[src/rtl/demux_stream_1xn.sv]
// demux_stream_1xn: registered 1-to-N valid/ready stream demultiplexer with broadcast.
// Ports:
//   clk, rst               clock, asynchronous active-high reset
//   in_valid/in_ready      input handshake; in_data word, in_sel channel, in_bcast all channels
//   out_valid/out_ready    per-channel handshake; out_data packs channel k at [k*WIDTH +: WIDTH]
//   drop_cnt, sel_err      saturating count and one-cycle pulse for out-of-range selects
module demux_stream_1xn #(
    parameter int WIDTH = 8,
    parameter int N     = 16,
    parameter int SEL_W = $clog2(N),
    parameter int CNT_W = 8
) (
    input  logic               clk,
    input  logic               rst,
    input  logic               in_valid,
    output logic               in_ready,
    input  logic [WIDTH-1:0]   in_data,
    input  logic [SEL_W-1:0]   in_sel,
    input  logic               in_bcast,
    output logic [N-1:0]       out_valid,
    input  logic [N-1:0]       out_ready,
    output logic [N*WIDTH-1:0] out_data,
    output logic [CNT_W-1:0]   drop_cnt,
    output logic               sel_err
);
    localparam logic [SEL_W:0] NL = (SEL_W+1)'(N);
    logic [N-1:0]       r_valid;
    logic [N*WIDTH-1:0] r_data;
    logic [CNT_W-1:0]   r_cnt;
    logic               r_err;
    logic [N-1:0]       w_can_load;
    logic [N-1:0]       w_hit;
    logic [N-1:0]       w_load;
    logic               w_in_range;
    logic               w_acc;
    logic               w_drop;
    always_comb begin
        w_hit = '0;
        for (int k = 0; k < N; k++) w_hit[k] = (in_sel == SEL_W'(k));
    end
    assign w_can_load = ~r_valid | out_ready;
    assign w_in_range = {1'b0, in_sel} < NL;
    // out-of-range unicasts are swallowed so a bad select never stalls the producer
    assign in_ready   = in_bcast ? &w_can_load : (w_in_range ? |(w_hit & w_can_load) : 1'b1);
    assign w_acc      = in_valid && in_ready;
    assign w_load     = {N{w_acc}} & (in_bcast ? {N{1'b1}} : w_hit);
    assign w_drop     = w_acc && !in_bcast && !w_in_range;
    always_ff @(posedge clk or posedge rst) begin
        if (rst) begin
            r_valid <= '0;
            r_data  <= '0;
            r_cnt   <= '0;
            r_err   <= 1'b0;
        end else begin
            r_valid <= w_load | (r_valid & ~out_ready);
            for (int k = 0; k < N; k++)
                if (w_load[k]) r_data[k*WIDTH +: WIDTH] <= in_data;
            if (w_drop && r_cnt != {CNT_W{1'b1}}) r_cnt <= r_cnt + 1'b1;
            r_err <= w_drop;
        end
    end
    assign out_valid = r_valid;
    assign out_data  = r_data;
    assign drop_cnt  = r_cnt;
    assign sel_err   = r_err;
endmodule

[config.mk]
export PLATFORM = asap7
export DESIGN_NAME = demux_stream_1xn
export DESIGN_NICKNAME = d
export VERILOG_FILES = /design/src/rtl/demux_stream_1xn.sv
export SDC_FILE = /design/constraint.sdc
export NUM_CORES = 1
export LEC_CHECK = 0
export BUFFER_PORTS_ARGS = -buffer_cell BUFx2_ASAP7_75t_R
export CORE_UTILIZATION = 45
export CORNER = TC
export DETAILED_ROUTE_END_ITERATION = 8
export PLACE_DENSITY = 0.75
export SETUP_SLACK_MARGIN = 20.0
export SYNTH_ARGS = -nofsm -noshare
export SYNTH_HDL_FRONTEND = slang
export SYNTH_SLANG_ARGS = --single-unit
[constraint.sdc]
# times in ps, capacitances in fF
create_clock -name clk -period 510 [get_ports clk]
set_input_delay 25.5 -clock clk [delete_from_list [all_inputs] [get_ports clk]]
set_output_delay 25.5 -clock clk [all_outputs]
set_load 2 [all_outputs]
After elaboration in Yosys (flattened, before gate mapping)
Index checks and enable logic that the tools add are counted.
{ "op_classes": {"n_eq_ne": 15, "n_reduce_logical": 4, "n_mux": 2, "bitwise_logic": 7} }
{ "ops": {"columns": ["cell", "n"], "rows": [
  ["16-bit AND", 3],
  ["4-bit == test, second input constant", 8],
  ["16-bit NOT", 2],
  ["16-bit OR", 2],
  ["4-bit by 3-bit == test with 1-bit output, second input constant", 4],
  ["16-bit two-way mux", 1],
  ["16-bit AND reduction", 1],
  ["16-bit OR reduction", 1],
  ["4-bit by 2-bit == test with 1-bit output, second input constant", 2],
  ["4-bit by 1-bit == test with 1-bit output, second input constant", 1],
  ["4-bit logical NOT", 1],
  ["1-bit logical AND", 1],
  ["1-bit two-way mux", 1]
]} }
{ "totals": {"regBits": 144} }

Depth between registers and ports, before layout
Gate-level depths: netlist of run 1.
{ "logic_depth": {"word_depth": 8, "ltp_mapped": 10, "mapped_depth_nobuf": 6} }

Least setup slack after synthesis of run 1
No wires, ideal clock.
{ "synth_path": {"path_kind": "register to register", "startpoint": "register r_valid[7], in the netlist out_valid[7]", "endpoint": "register r_data[10], in the netlist out_data[10]", "stages_incl_launch_ff": 9, "slack_ps": 199.2, "required_time_ps": 491.0, "arrival_time_ps": 291.9, "synth_period_minus_slack_ps": 310.8, "cell_sequence": "DFFASRHQNx1 -> OA22x2 -> AND5x1 -> AO21x1 -> BUFx3 -> BUFx6f -> NAND2x2 -> AOI21x1 -> OA21x2"} }
{ "synth_via": {"elab_chain_cells": 7, "elab_cells_between_ends": 8, "classes_between": "mux: 1; bitwise: 4; reduce/logical: 3"} }
{ "synth_lines": {"columns": ["item", "line", "text"], "rows": [
  ["start: declaration", "27", "logic [N-1:0] r_valid;"],
  ["start signal: assignment", "55", "r_valid <= w_load | (r_valid & ~out_ready);"],
  ["16-bit NOT (*)", "41", "assign w_can_load = ~r_valid | out_ready;"],
  ["16-bit OR (*)", "41", null],
  ["16-bit AND", "44", "assign in_ready = in_bcast ? &w_can_load : (w_in_range ? |(w_hit & w_can_load) : 1'b1);"],
  ["16-bit OR reduction", "44", null],
  ["1-bit two-way mux (*)", "44", null],
  ["1-bit logical AND (*)", "45", "assign w_acc = in_valid && in_ready;"],
  ["16-bit AND (*)", "46", "assign w_load = {N{w_acc}} & (in_bcast ? {N{1'b1}} : w_hit);"],
  ["end signal: indexed assignment", "57", "if (w_load[k]) r_data[k*WIDTH +: WIDTH] <= in_data;"],
  ["end: declaration", "28", "logic [N*WIDTH-1:0] r_data;"]
]} }
Every way passes the cells marked *; elsewhere a longest branch is shown, timed or not.
A chain may end at the register's enable or synchronous reset.

Worst setup path in the final report of run 1
{ "layout_path": {"startpoint": "register r_valid[15], in the netlist out_valid[15]", "endpoint": "output in_ready"} }
{ "layout_via": {"elab_chain_cells": 5, "elab_cells_between_ends": 6, "classes_between": "mux: 1; bitwise: 3; reduce/logical: 2"} }
{ "layout_lines": {"columns": ["item", "line", "text"], "rows": [
  ["16-bit NOT (*)", "41", null],
  ["16-bit OR (*)", "41", null],
  ["16-bit AND", "44", null],
  ["16-bit OR reduction", "44", null],
  ["1-bit two-way mux (*)", "44", null],
  ["end: declaration", "16", "output logic in_ready,"]
]} }
Marks and branches as above.

==> results of run 1 <==
[layout by cell type, fill, tap and decap left out, types with 2 or more instances in the layout]
cell type / Yosys / layout
AND2x2: 2 / 2
AND3x1: 7 / 7
AND4x1: 10 / 10
AND5x1: 3 / 3
AO211x2: 128 / 128
AO21x1: 19 / 19
AO32x1: 2 / 2
AOI21x1: 16 / 16
AOI22x1: 2 / 2
BUFx10: 0 / 17
BUFx2: 43 / 225
BUFx6f: 8 / 5
BUFx8: 0 / 2
DFFASRHQNx1: 144 / 144
INVx1: 166 / 165
INVx3: 0 / 2
INVx4: 0 / 5
INVx5: 0 / 2
NAND2x1: 8 / 8
NAND2x2: 9 / 9
NOR2x1: 2 / 2
OA211x2: 5 / 5
OA21x2: 143 / 143
OA22x2: 6 / 6
OR2x2: 12 / 12
TIEHIx1: 1 / 144
TIELOx1: 1 / 9
[worst paths after layout]
kind	from	to	slack [ps]	cells after the start
worst min-delay path	out_ready[13]	out_valid[13]	4	5
worst max register to register	out_valid[14]	out_data[9]	110	7
worst max-delay path	out_valid[15]	in_ready	79	8
max in group asynchronous	rst	out_valid[5]	342	5
min in group asynchronous	rst	out_data[1]	12	4
worst min register to register	out_data[124]	out_data[124]	72	2
[tightest hold or removal path, cell delays in order]
cell,delay [ps]
BUFx2,13
BUFx2,19
BUFx2,19
INVx1,6
AO21x1,20
[layer usage]
metal	share of wire	up-vias	wire length, um	GRT usage
M1	-	3065	-	-
M2	0.35	4797	1020	0.224
M3	0.51	602	1480	0.216
M4	0.11	132	306	0.0302
M5	0.038	0	110	0.0267
M6	0	0	0	0
M7	0	-	0	0
[final cells by class]
class                      count  area, um2  area share
tie                          153       6.69      0.0445
timing repair buffer         229       17.1       0.113
inverter                     166       7.30      0.0485
tap                          122       3.56      0.0236
multi-input combinational    378       56.1       0.373
clock inverter                10       1.14     0.00755
clock buffer                  22       4.07      0.0270
sequential                   144       54.6       0.363
[through the flow]
step	hold WS (ps)	instances	area (um2)	worst slack, ps
6_report	4.35	1224	151	79.1
5_1_grt	1.21	1224	151	65.9
4_1_cts	0.386	1218	150	80.1
3_5_place_dp	56.1	1145	142	106
3_3_place_gp	54.8	1145	142	118
2_1_floorplan	36.7	906	131	94.8
[registers in the layout, indices dropped and copies added, names as in the netlist]
name       count
out_data     128
out_valid     16
[logic make-up (layout without fill, tap and decap cells)]
family                 count (synthesis)  in the layout  share of synthesized area
AO/OA/AOI/OAI                        323            323                      0.406
buffers and inverters                231            427                      0.106
flip-flops                           144            144                      0.440
other                                  2            153                   0.000706
AND/OR/NAND/NOR                       55             55                     0.0472
[power breakdown]
part           internal (mW)  switching (mW)  leakage (nW)  total, mW
Clock                  0.172           0.140          7.07      0.312
Sequential             0.451          0.0302          26.6      0.481
Combinational          0.220           0.277          66.1      0.497
Total                  0.842           0.448          99.8       1.29
[timing repair]
action                    CTS  global route
hold buffers               41             6
hold endpoints to repair   98             6
resized for setup           0             0
==> flow_summary.ini, run 1 <==
[die]
die_height_um = 18.6
coreArea_um2 = 272
ios = 186
core.rowCount = 61
initial_core_util = 0.455
die_x_um = 18.6
die_area_um2 = 346

[cts]
cts_max_level = 4
root_buffer = BUFx4
clk_latency_ps = 85
path_clk_slew_ps = 16
cts_made_buffers = 17
cts_tree = done
clock_sinks = 144
cts_buffer_depth = 2
postCtsSetupBuffers = 0

[critical_path]
worstSetupEndpointType = output pin
cpMostUsedCell = NAND2x1
critPathBufInv = 2
critPathSlowestCell = DFFASRHQNx1
cp.required_ps = 485
crit_path_start_kind = flip-flop
arrival_ps = 405
cp_top_family = simple AND/OR/NAND/NOR gates
crit_path_max_fanout = 68
path_cells = OR2x2 -> AO32x1 -> NAND2x1 -> AND5x1 -> BUFx6f -> NAND2x1 -> AND2x2 -> BUFx2
crit_type = reg -> out
crit_path_max_incr_delay_ps = 63

[placed_design]
dp_hpwl_um = 2040
portBuffers = 176
gp_congestion = 0.591

[synth]
ys_seq_elements = 144
synthCells = 755
netlist_area_um2 = 124
synthTopCellsByArea = DFFASRHQNx1 (44%), AO211x2 (24%), OA21x2 (12%)
yosys.area.top_type = DFFASRHQNx1
synth_cell_types = 29
yosysSeqAreaShare = 0.440
yosys.area.top_type_share = 0.440
syn_avg_cell_area_um2 = 0.164
ys_warn_count = 1
synth_ff_type = DFFASRHQNx1
yosysMostFrequentCell = INVx1
synth_common_cells = INVx1 (166), DFFASRHQNx1 (144), OA21x2 (143)
synthArstFlopShare = 1.00

[flow_run]
drv_cap = 0

[global_routing]
grt_pass1_wl_um = 4310
grt_max_degree = 84
grt_pass1_vias = 7703
track_usage = 0.102
grt-ovfl-total = 0

[power]
report.power.total_mw = 1.29
power_density_nw_per_um2 = 8570
peakVddDrop_mv = 5.67
p_leak_nw = 99.8

[finish]
fin_nets = 1121
syn_to_final_growth_pct = 21.5
finalCoreUtilization = 0.553
layout-drive-gt1-share = 0.515
insertedDiodeCount = 0
nFillCells = 1357

[sta]
worstMarginPinSlew_ps = 214
maxSlewHeadroom = 0.333
fin_skew_ps = 5.70
drv_slew = 0
finalSetupViolCount = 0
final-hold-violation-count = 0
fin_crit_sh = 0.845
rsz0062_at_grt = no
fmax_ghz = 2.32
setup_tns_ps = 0
min_period_ps = 431

[detailed_routing]
vias_per_cell = 7.02
drcViolationCount = 0
routedWlPerCell_um = 2.38
firstDrtPassIters = 4
drt_iter0_drc = 126
route.vias.total = 8596
antenna_left = 0
routed_wl_um = 2910

[run_status]
status = finished, final reports clean

[hold_path]
hold_class = in -> reg
Power figures use the tool's default switching activity.
==> run 2: changes to the inputs <==
ABC_AREA = 1   (was unset)
PLACE_DENSITY = 0.77   (was 0.75)
clock period = 390 ps   (was 510 ps; I/O delays follow)
==> flow_summary.ini, run 2 <==
[cts]
postCtsSetupBuffers = 0
holdBufCountCts = 44
cts_tree = done
ctsResizeCount = 0
cts_buffer_depth = 2
cts_made_buffers = 17
clock_sinks = 144
path_clk_slew_ps = 16
clk_latency_ps = 85
cts_max_level = 4
root_buffer = BUFx4

[power]
power_density_nw_per_um2 = 12100
peakVddDrop_mv = 4.01
p_leak_nw = 99.3

[finish]
stdcell_count = 1401
syn_to_final_growth_pct = 21.1
insertedDiodeCount = 0
largest_register_ff_count = 128
fin_nets = 1297
layout_common_cells = BUFx2 (223), INVx1 (176), NAND2x1 (148)
final_common_cell = BUFx2
layout-drive-gt1-share = 0.236
finalInstanceArea_um2 = 159
finalCoreUtilization = 0.559

[sta]
setup_tns_ps = 0
min_period_ps = 352
maxSlewHeadroom = 0.262
setup_slack_ps = 38.4
finalSetupViolCount = 0
drv_slew = 0
worstMarginPinSlew_ps = 236
fin_skew_ps = 6.59
final-hold-violation-count = 0
fin_crit_sh = 0.902
fmax_ghz = 2.84
rsz0062_at_grt = no

[placed_design]
dp_hpwl_um = 2100
dpl_worst_slack_ps = 44.9
dp.cells = 1324
placed_area_um2 = 151
portBuffers = 176
gp_congestion = 0.556

[synth]
yosysMostFrequentCell = INVx1
yosysSeqAreaShare = 0.416
synthArstFlopShare = 1.00
yosys.area.top_type = DFFASRHQNx1
synthTopCellsByArea = DFFASRHQNx1 (42%), NAND3x1 (18%), OAI21x1 (12%)
synth_cell_types = 28
ys_warn_count = 1
yosys.area.top_type_share = 0.416
synth_common_cells = INVx1 (177), NAND2x1 (148), DFFASRHQNx1 (144), NAND3x1 (144), OAI21x1 (132)
synthCells = 921
ys_seq_elements = 144
synth_ff_type = DFFASRHQNx1
syn_avg_cell_area_um2 = 0.143
netlist_area_um2 = 131

[critical_path]
crit_path_max_fanout = 71
rrSetupSlack_ps = 38
crit_path_start_kind = flip-flop
arrival_ps = 415
reg2reg_to = out_data[1]
crit_type = reg -> reg
r2r-start = out_valid[3]
worstSetupEndpointType = flip-flop
cp.required_ps = 454
r2r_cells = 11

[global_routing]
grt_max_degree = 79
track_usage = 0.0993
grt_pass1_wl_um = 4560
grt_pass1_vias = 8207
grt-ovfl-total = 0

[detailed_routing]
vias_per_cell = 6.61
routed_wl_um = 2940
route.vias.total = 9264
antenna_left = 0
drcViolationCount = 0
firstDrtPassIters = 4
drt_iter0_drc = 216
routedWlPerCell_um = 2.10

[hold_path]
holdPathStages = 5
holdPathEnd = out_valid[3]
hold_start = out_ready[3]
hold_class = in -> reg

[die]
initial_core_util = 0.461
ios = 186
die_area_um2 = 364
coreArea_um2 = 285
core.rowCount = 62
die_height_um = 19.1
die_x_um = 19.1

[flow_run]
drv_cap = 0

[run_status]
status = finished, final reports clean
==> run 2: cell count changes after synthesis, moves of 10 or more <==
cell,before,now
OAI21x1,1,132
INVx1,166,177
AOI21x1,16,2
NOR2x1,2,35
NOR3x1,0,10
NAND3x1,1,144
NAND2x1,8,148
OA21x2,143,0
OR2x2,12,2
AO211x2,128,0
==> run 2: per-layer routing <==
layer	vias up	track usage	wire [um]
M7	-	0	0
M6	0	0	0
M5	0	0.0265	96
M4	119	0.0267	323
M3	676	0.188	1400
M2	5094	0.248	1120
M1	3375	-	-
==> run 2: layout make-up <==
| cell class | instances | area [um2] |
|---|---|---|
| clock inverters | 10 | 0.933 |
| flip-flops and latches | 144 | 54.6 |
| repair buffers | 247 | 19.8 |
| inverters | 183 | 8.15 |
| multi-input cells | 519 | 61.3 |
| tie cells | 153 | 6.69 |
| clock buffers | 21 | 4.05 |
| well taps | 124 | 3.62 |
| fillers | 1459 | 126 |
==> run 2: logic make-up (layout without fill, tap and decap cells) <==
group	after synthesis	count (layout)	synth area share
buffers and inverters	256	461	0.117
other	2	153	0.000666
AND/OR/NAND/NOR	357	357	0.328
AO/OA/AOI/OAI	162	162	0.139
flip-flops	144	144	0.416
==> run 2: stage by stage <==
stage	hold WS (ps)	power, mW
floorplan	33.8	1.28
global placement	52.5	1.51
detailed placement	53.6	1.52
CTS	1.17	1.93
global route	1.38	1.99
finish	5.25	1.92
==> run 2: worst max-delay path by stage <==
stage | from | to | depth (start not counted) | slack, ps
5_1_grt | out_valid[3] | out_data[0] | 11 | 28
3_5_place_dp | in_sel[0] | out_data[7] | 12 | 45
4_1_cts | out_valid[3] | out_data[110] | 12 | 46
6_report | out_valid[3] | out_data[1] | 11 | 38
2_1_floorplan | out_valid[7] | out_data[40] | 12 | 87
3_3_place_gp | in_sel[0] | out_data[107] | 12 | 50
==> run 2: where the power goes <==
group / total (mW) / switching, mW / internal, mW
clock network: 0.413 / 0.186 / 0.227
logic: 0.858 / 0.540 / 0.318
registers: 0.653 / 0.0466 / 0.607
==> run 2: worst max-delay path, stage by stage (launching register included) <==
cell and delay, ps:
DFFASRHQNx1 66, NOR2x1 30, INVx1 19, NAND3x1 12, NAND2x1 16, NOR2x1 13
NAND2x1 16, OAI21x1 15, AOI21x1 27, BUFx24 41, NAND3x1 21, NAND2x1 15
==> run 3: changes to the inputs <==
CORE_ASPECT_RATIO = 0.75   (was unset)
==> flow_summary.ini, run 3 (synthesis gave the netlist of run 2 again) <==
[run_status]
status = finished, final reports clean

[detailed_routing]
drt_iter0_drc = 184
routed_wl_um = 3170
firstDrtPassIters = 3
drcViolationCount = 0
route.vias.total = 9513
vias_per_cell = 6.76
antenna_left = 0
routedWlPerCell_um = 2.25

[finish]
fin_nets = 1318
largest_register_ff_count = 128
final_common_cell = BUFx2
insertedDiodeCount = 0
layout_common_cells = BUFx2 (230), INVx1 (176), NAND2x1 (148)
nFillCells = 1456
syn_to_final_growth_pct = 23.7
layout-drive-gt1-share = 0.262

[sta]
setup_slack_ps = 33.1
worstMarginPinSlew_ps = 177
fin_crit_sh = 0.915
finalSetupViolCount = 0
fmax_ghz = 2.80
min_period_ps = 357
final-hold-violation-count = 0
fin_skew_ps = 5.26
drv_slew = 0
rsz0062_at_grt = no
setup_tns_ps = 0
maxSlewHeadroom = 0.447

[hold_path]
holdPathEnd = out_valid[2]
hold_start = out_ready[2]
hold_class = in -> reg
holdPathStages = 5

[power]
p_comb_frac = 0.449
power.net_switching_uw = 779
p_seq_frac = 0.335
peakVddDrop_mv = 3.51
p_int_mw = 1.18
power_density_nw_per_um2 = 12000
swShare = 0.398
p_leak_nw = 103
pwr-share-clk = 0.216

[critical_path]
critPathSlowestCell = DFFASRHQNx1
cpMostUsedCell = BUFx3
rrSetupSlack_ps = 33
worstSetupEndpointType = flip-flop
r2r_cells = 13
crit_path_start_kind = flip-flop
critPathBufInv = 4
crit_path_max_fanout = 14
arrival_ps = 422
r2r-start = out_valid[12]
path_cells = NOR2x2 -> BUFx3 -> NOR3x1 -> NOR2x1 -> NAND2x1 -> NOR2x1 -> AOI21x1 -> OAI21x1 -> BUFx3 -> BUFx6f -> BUFx3 -> OAI21x1 -> NAND2x1
cp_top_family = buffers and inverters
crit_type = reg -> reg
cp.required_ps = 455
reg2reg_to = out_data[35]
crit_path_max_incr_delay_ps = 71

[placed_design]
gp_congestion = 0.562
dpl_worst_slack_ps = 38.2
dp_hpwl_um = 2170
portBuffers = 176

[die]
coreArea_um2 = 287
core.rowCount = 54
die_area_um2 = 365
die_height_um = 16.8
ios = 186
initial_core_util = 0.458
die_x_um = 21.7

[global_routing]
grt_max_degree = 82
grt_pass1_wl_um = 4740
track_usage = 0.103
grt_pass1_vias = 8674
grt-ovfl-total = 0

[cts]
clk_latency_ps = 85
cts_tree = done
clock_sinks = 144
cts_made_buffers = 17
cts_max_level = 4
root_buffer = BUFx4
path_clk_slew_ps = 15
cts_buffer_depth = 2

[flow_run]
drv_cap = 0
## run 3: cell count changes in the layout (fill, tap and decap cells not counted), moves of 3 or more
cell     previous run  this run
NAND3x2             0        12
NOR2x1             35        30
INVx4               6         2
BUFx2             223       230
BUFx8               0         3
NOR2x2              7        12
INVx3               2         5
NAND3x1           144       132
BUFx3              16        32
## run 3: per-layer routing
layer	up-vias	wire length [um]	track usage
M1	3407	-	-
M2	5299	1230	0.255
M3	666	1490	0.198
M4	141	324	0.0274
M5	0	113	0.0271
M6	0	0	0
M7	-	0	0
## run 3: repair_timing
item                                    4_1_cts  5_1_grt
gates resized for setup                       0       17
endpoints found under the setup margin        0       55
setup buffers                                 0        9
endpoints found under the hold margin        79       13
hold buffers                                 42        9
## run 3: power groups by stage
stage	clock (mW)	sequential (mW)	combinational, mW
after floorplan	0	0.659	0.618
after global placement	0	0.661	0.848
after detailed placement	0	0.663	0.854
after CTS	0.424	0.655	0.865
after global routing	0.438	0.662	0.923
final	0.422	0.655	0.877
## run 3: tightest hold or removal path: cells and delay by family
| kind | cells | cell delay (ps) |
|---|---|---|
| AOI/OAI and AO/OA | 1 | 22 |
| buffers and inverters | 3 | 47 |
| and+or+nand+nor | 1 | 16 |
## run 3: how the worst max path moves through the flow
stage	start	end	slack (ps)	cells past startpoint
3_3_place_gp	in_sel[2]	out_data[32]	45	13
6_report	out_valid[12]	out_data[35]	33	13
3_5_place_dp	in_sel[2]	out_data[35]	38	13
2_1_floorplan	out_valid[7]	out_data[40]	87	12
4_1_cts	out_valid[13]	out_data[60]	50	12
5_1_grt	out_valid[12]	out_data[35]	23	13
## run 3: through the flow
stage | hold slack [ps] | power (mW) | cell area [um2] | cells | util
final | 6.66 | 1.95 | 162 | 1407 | 0.567
after global routing | 3.12 | 2.02 | 162 | 1407 | 0.567
after CTS | 0.478 | 1.94 | 159 | 1387 | 0.553
after detailed placement | 52.4 | 1.52 | 150 | 1313 | 0.525
after global placement | 52.5 | 1.51 | 150 | 1313 | 0.525
after floorplan | 33.8 | 1.28 | 138 | 1072 | -
## run 3: area by class of cell
cell class                 instances  area [um2]  share of cell area
sequential                       144        54.6               0.336
inverter                         183        8.15              0.0502
tap                              108        3.15              0.0194
clock buffer                      25        4.52              0.0278
tie                              153        6.69              0.0412
clock inverter                     7       0.583             0.00359
timing repair buffer             268        21.7               0.133
multi-input combinational        519        63.1               0.389
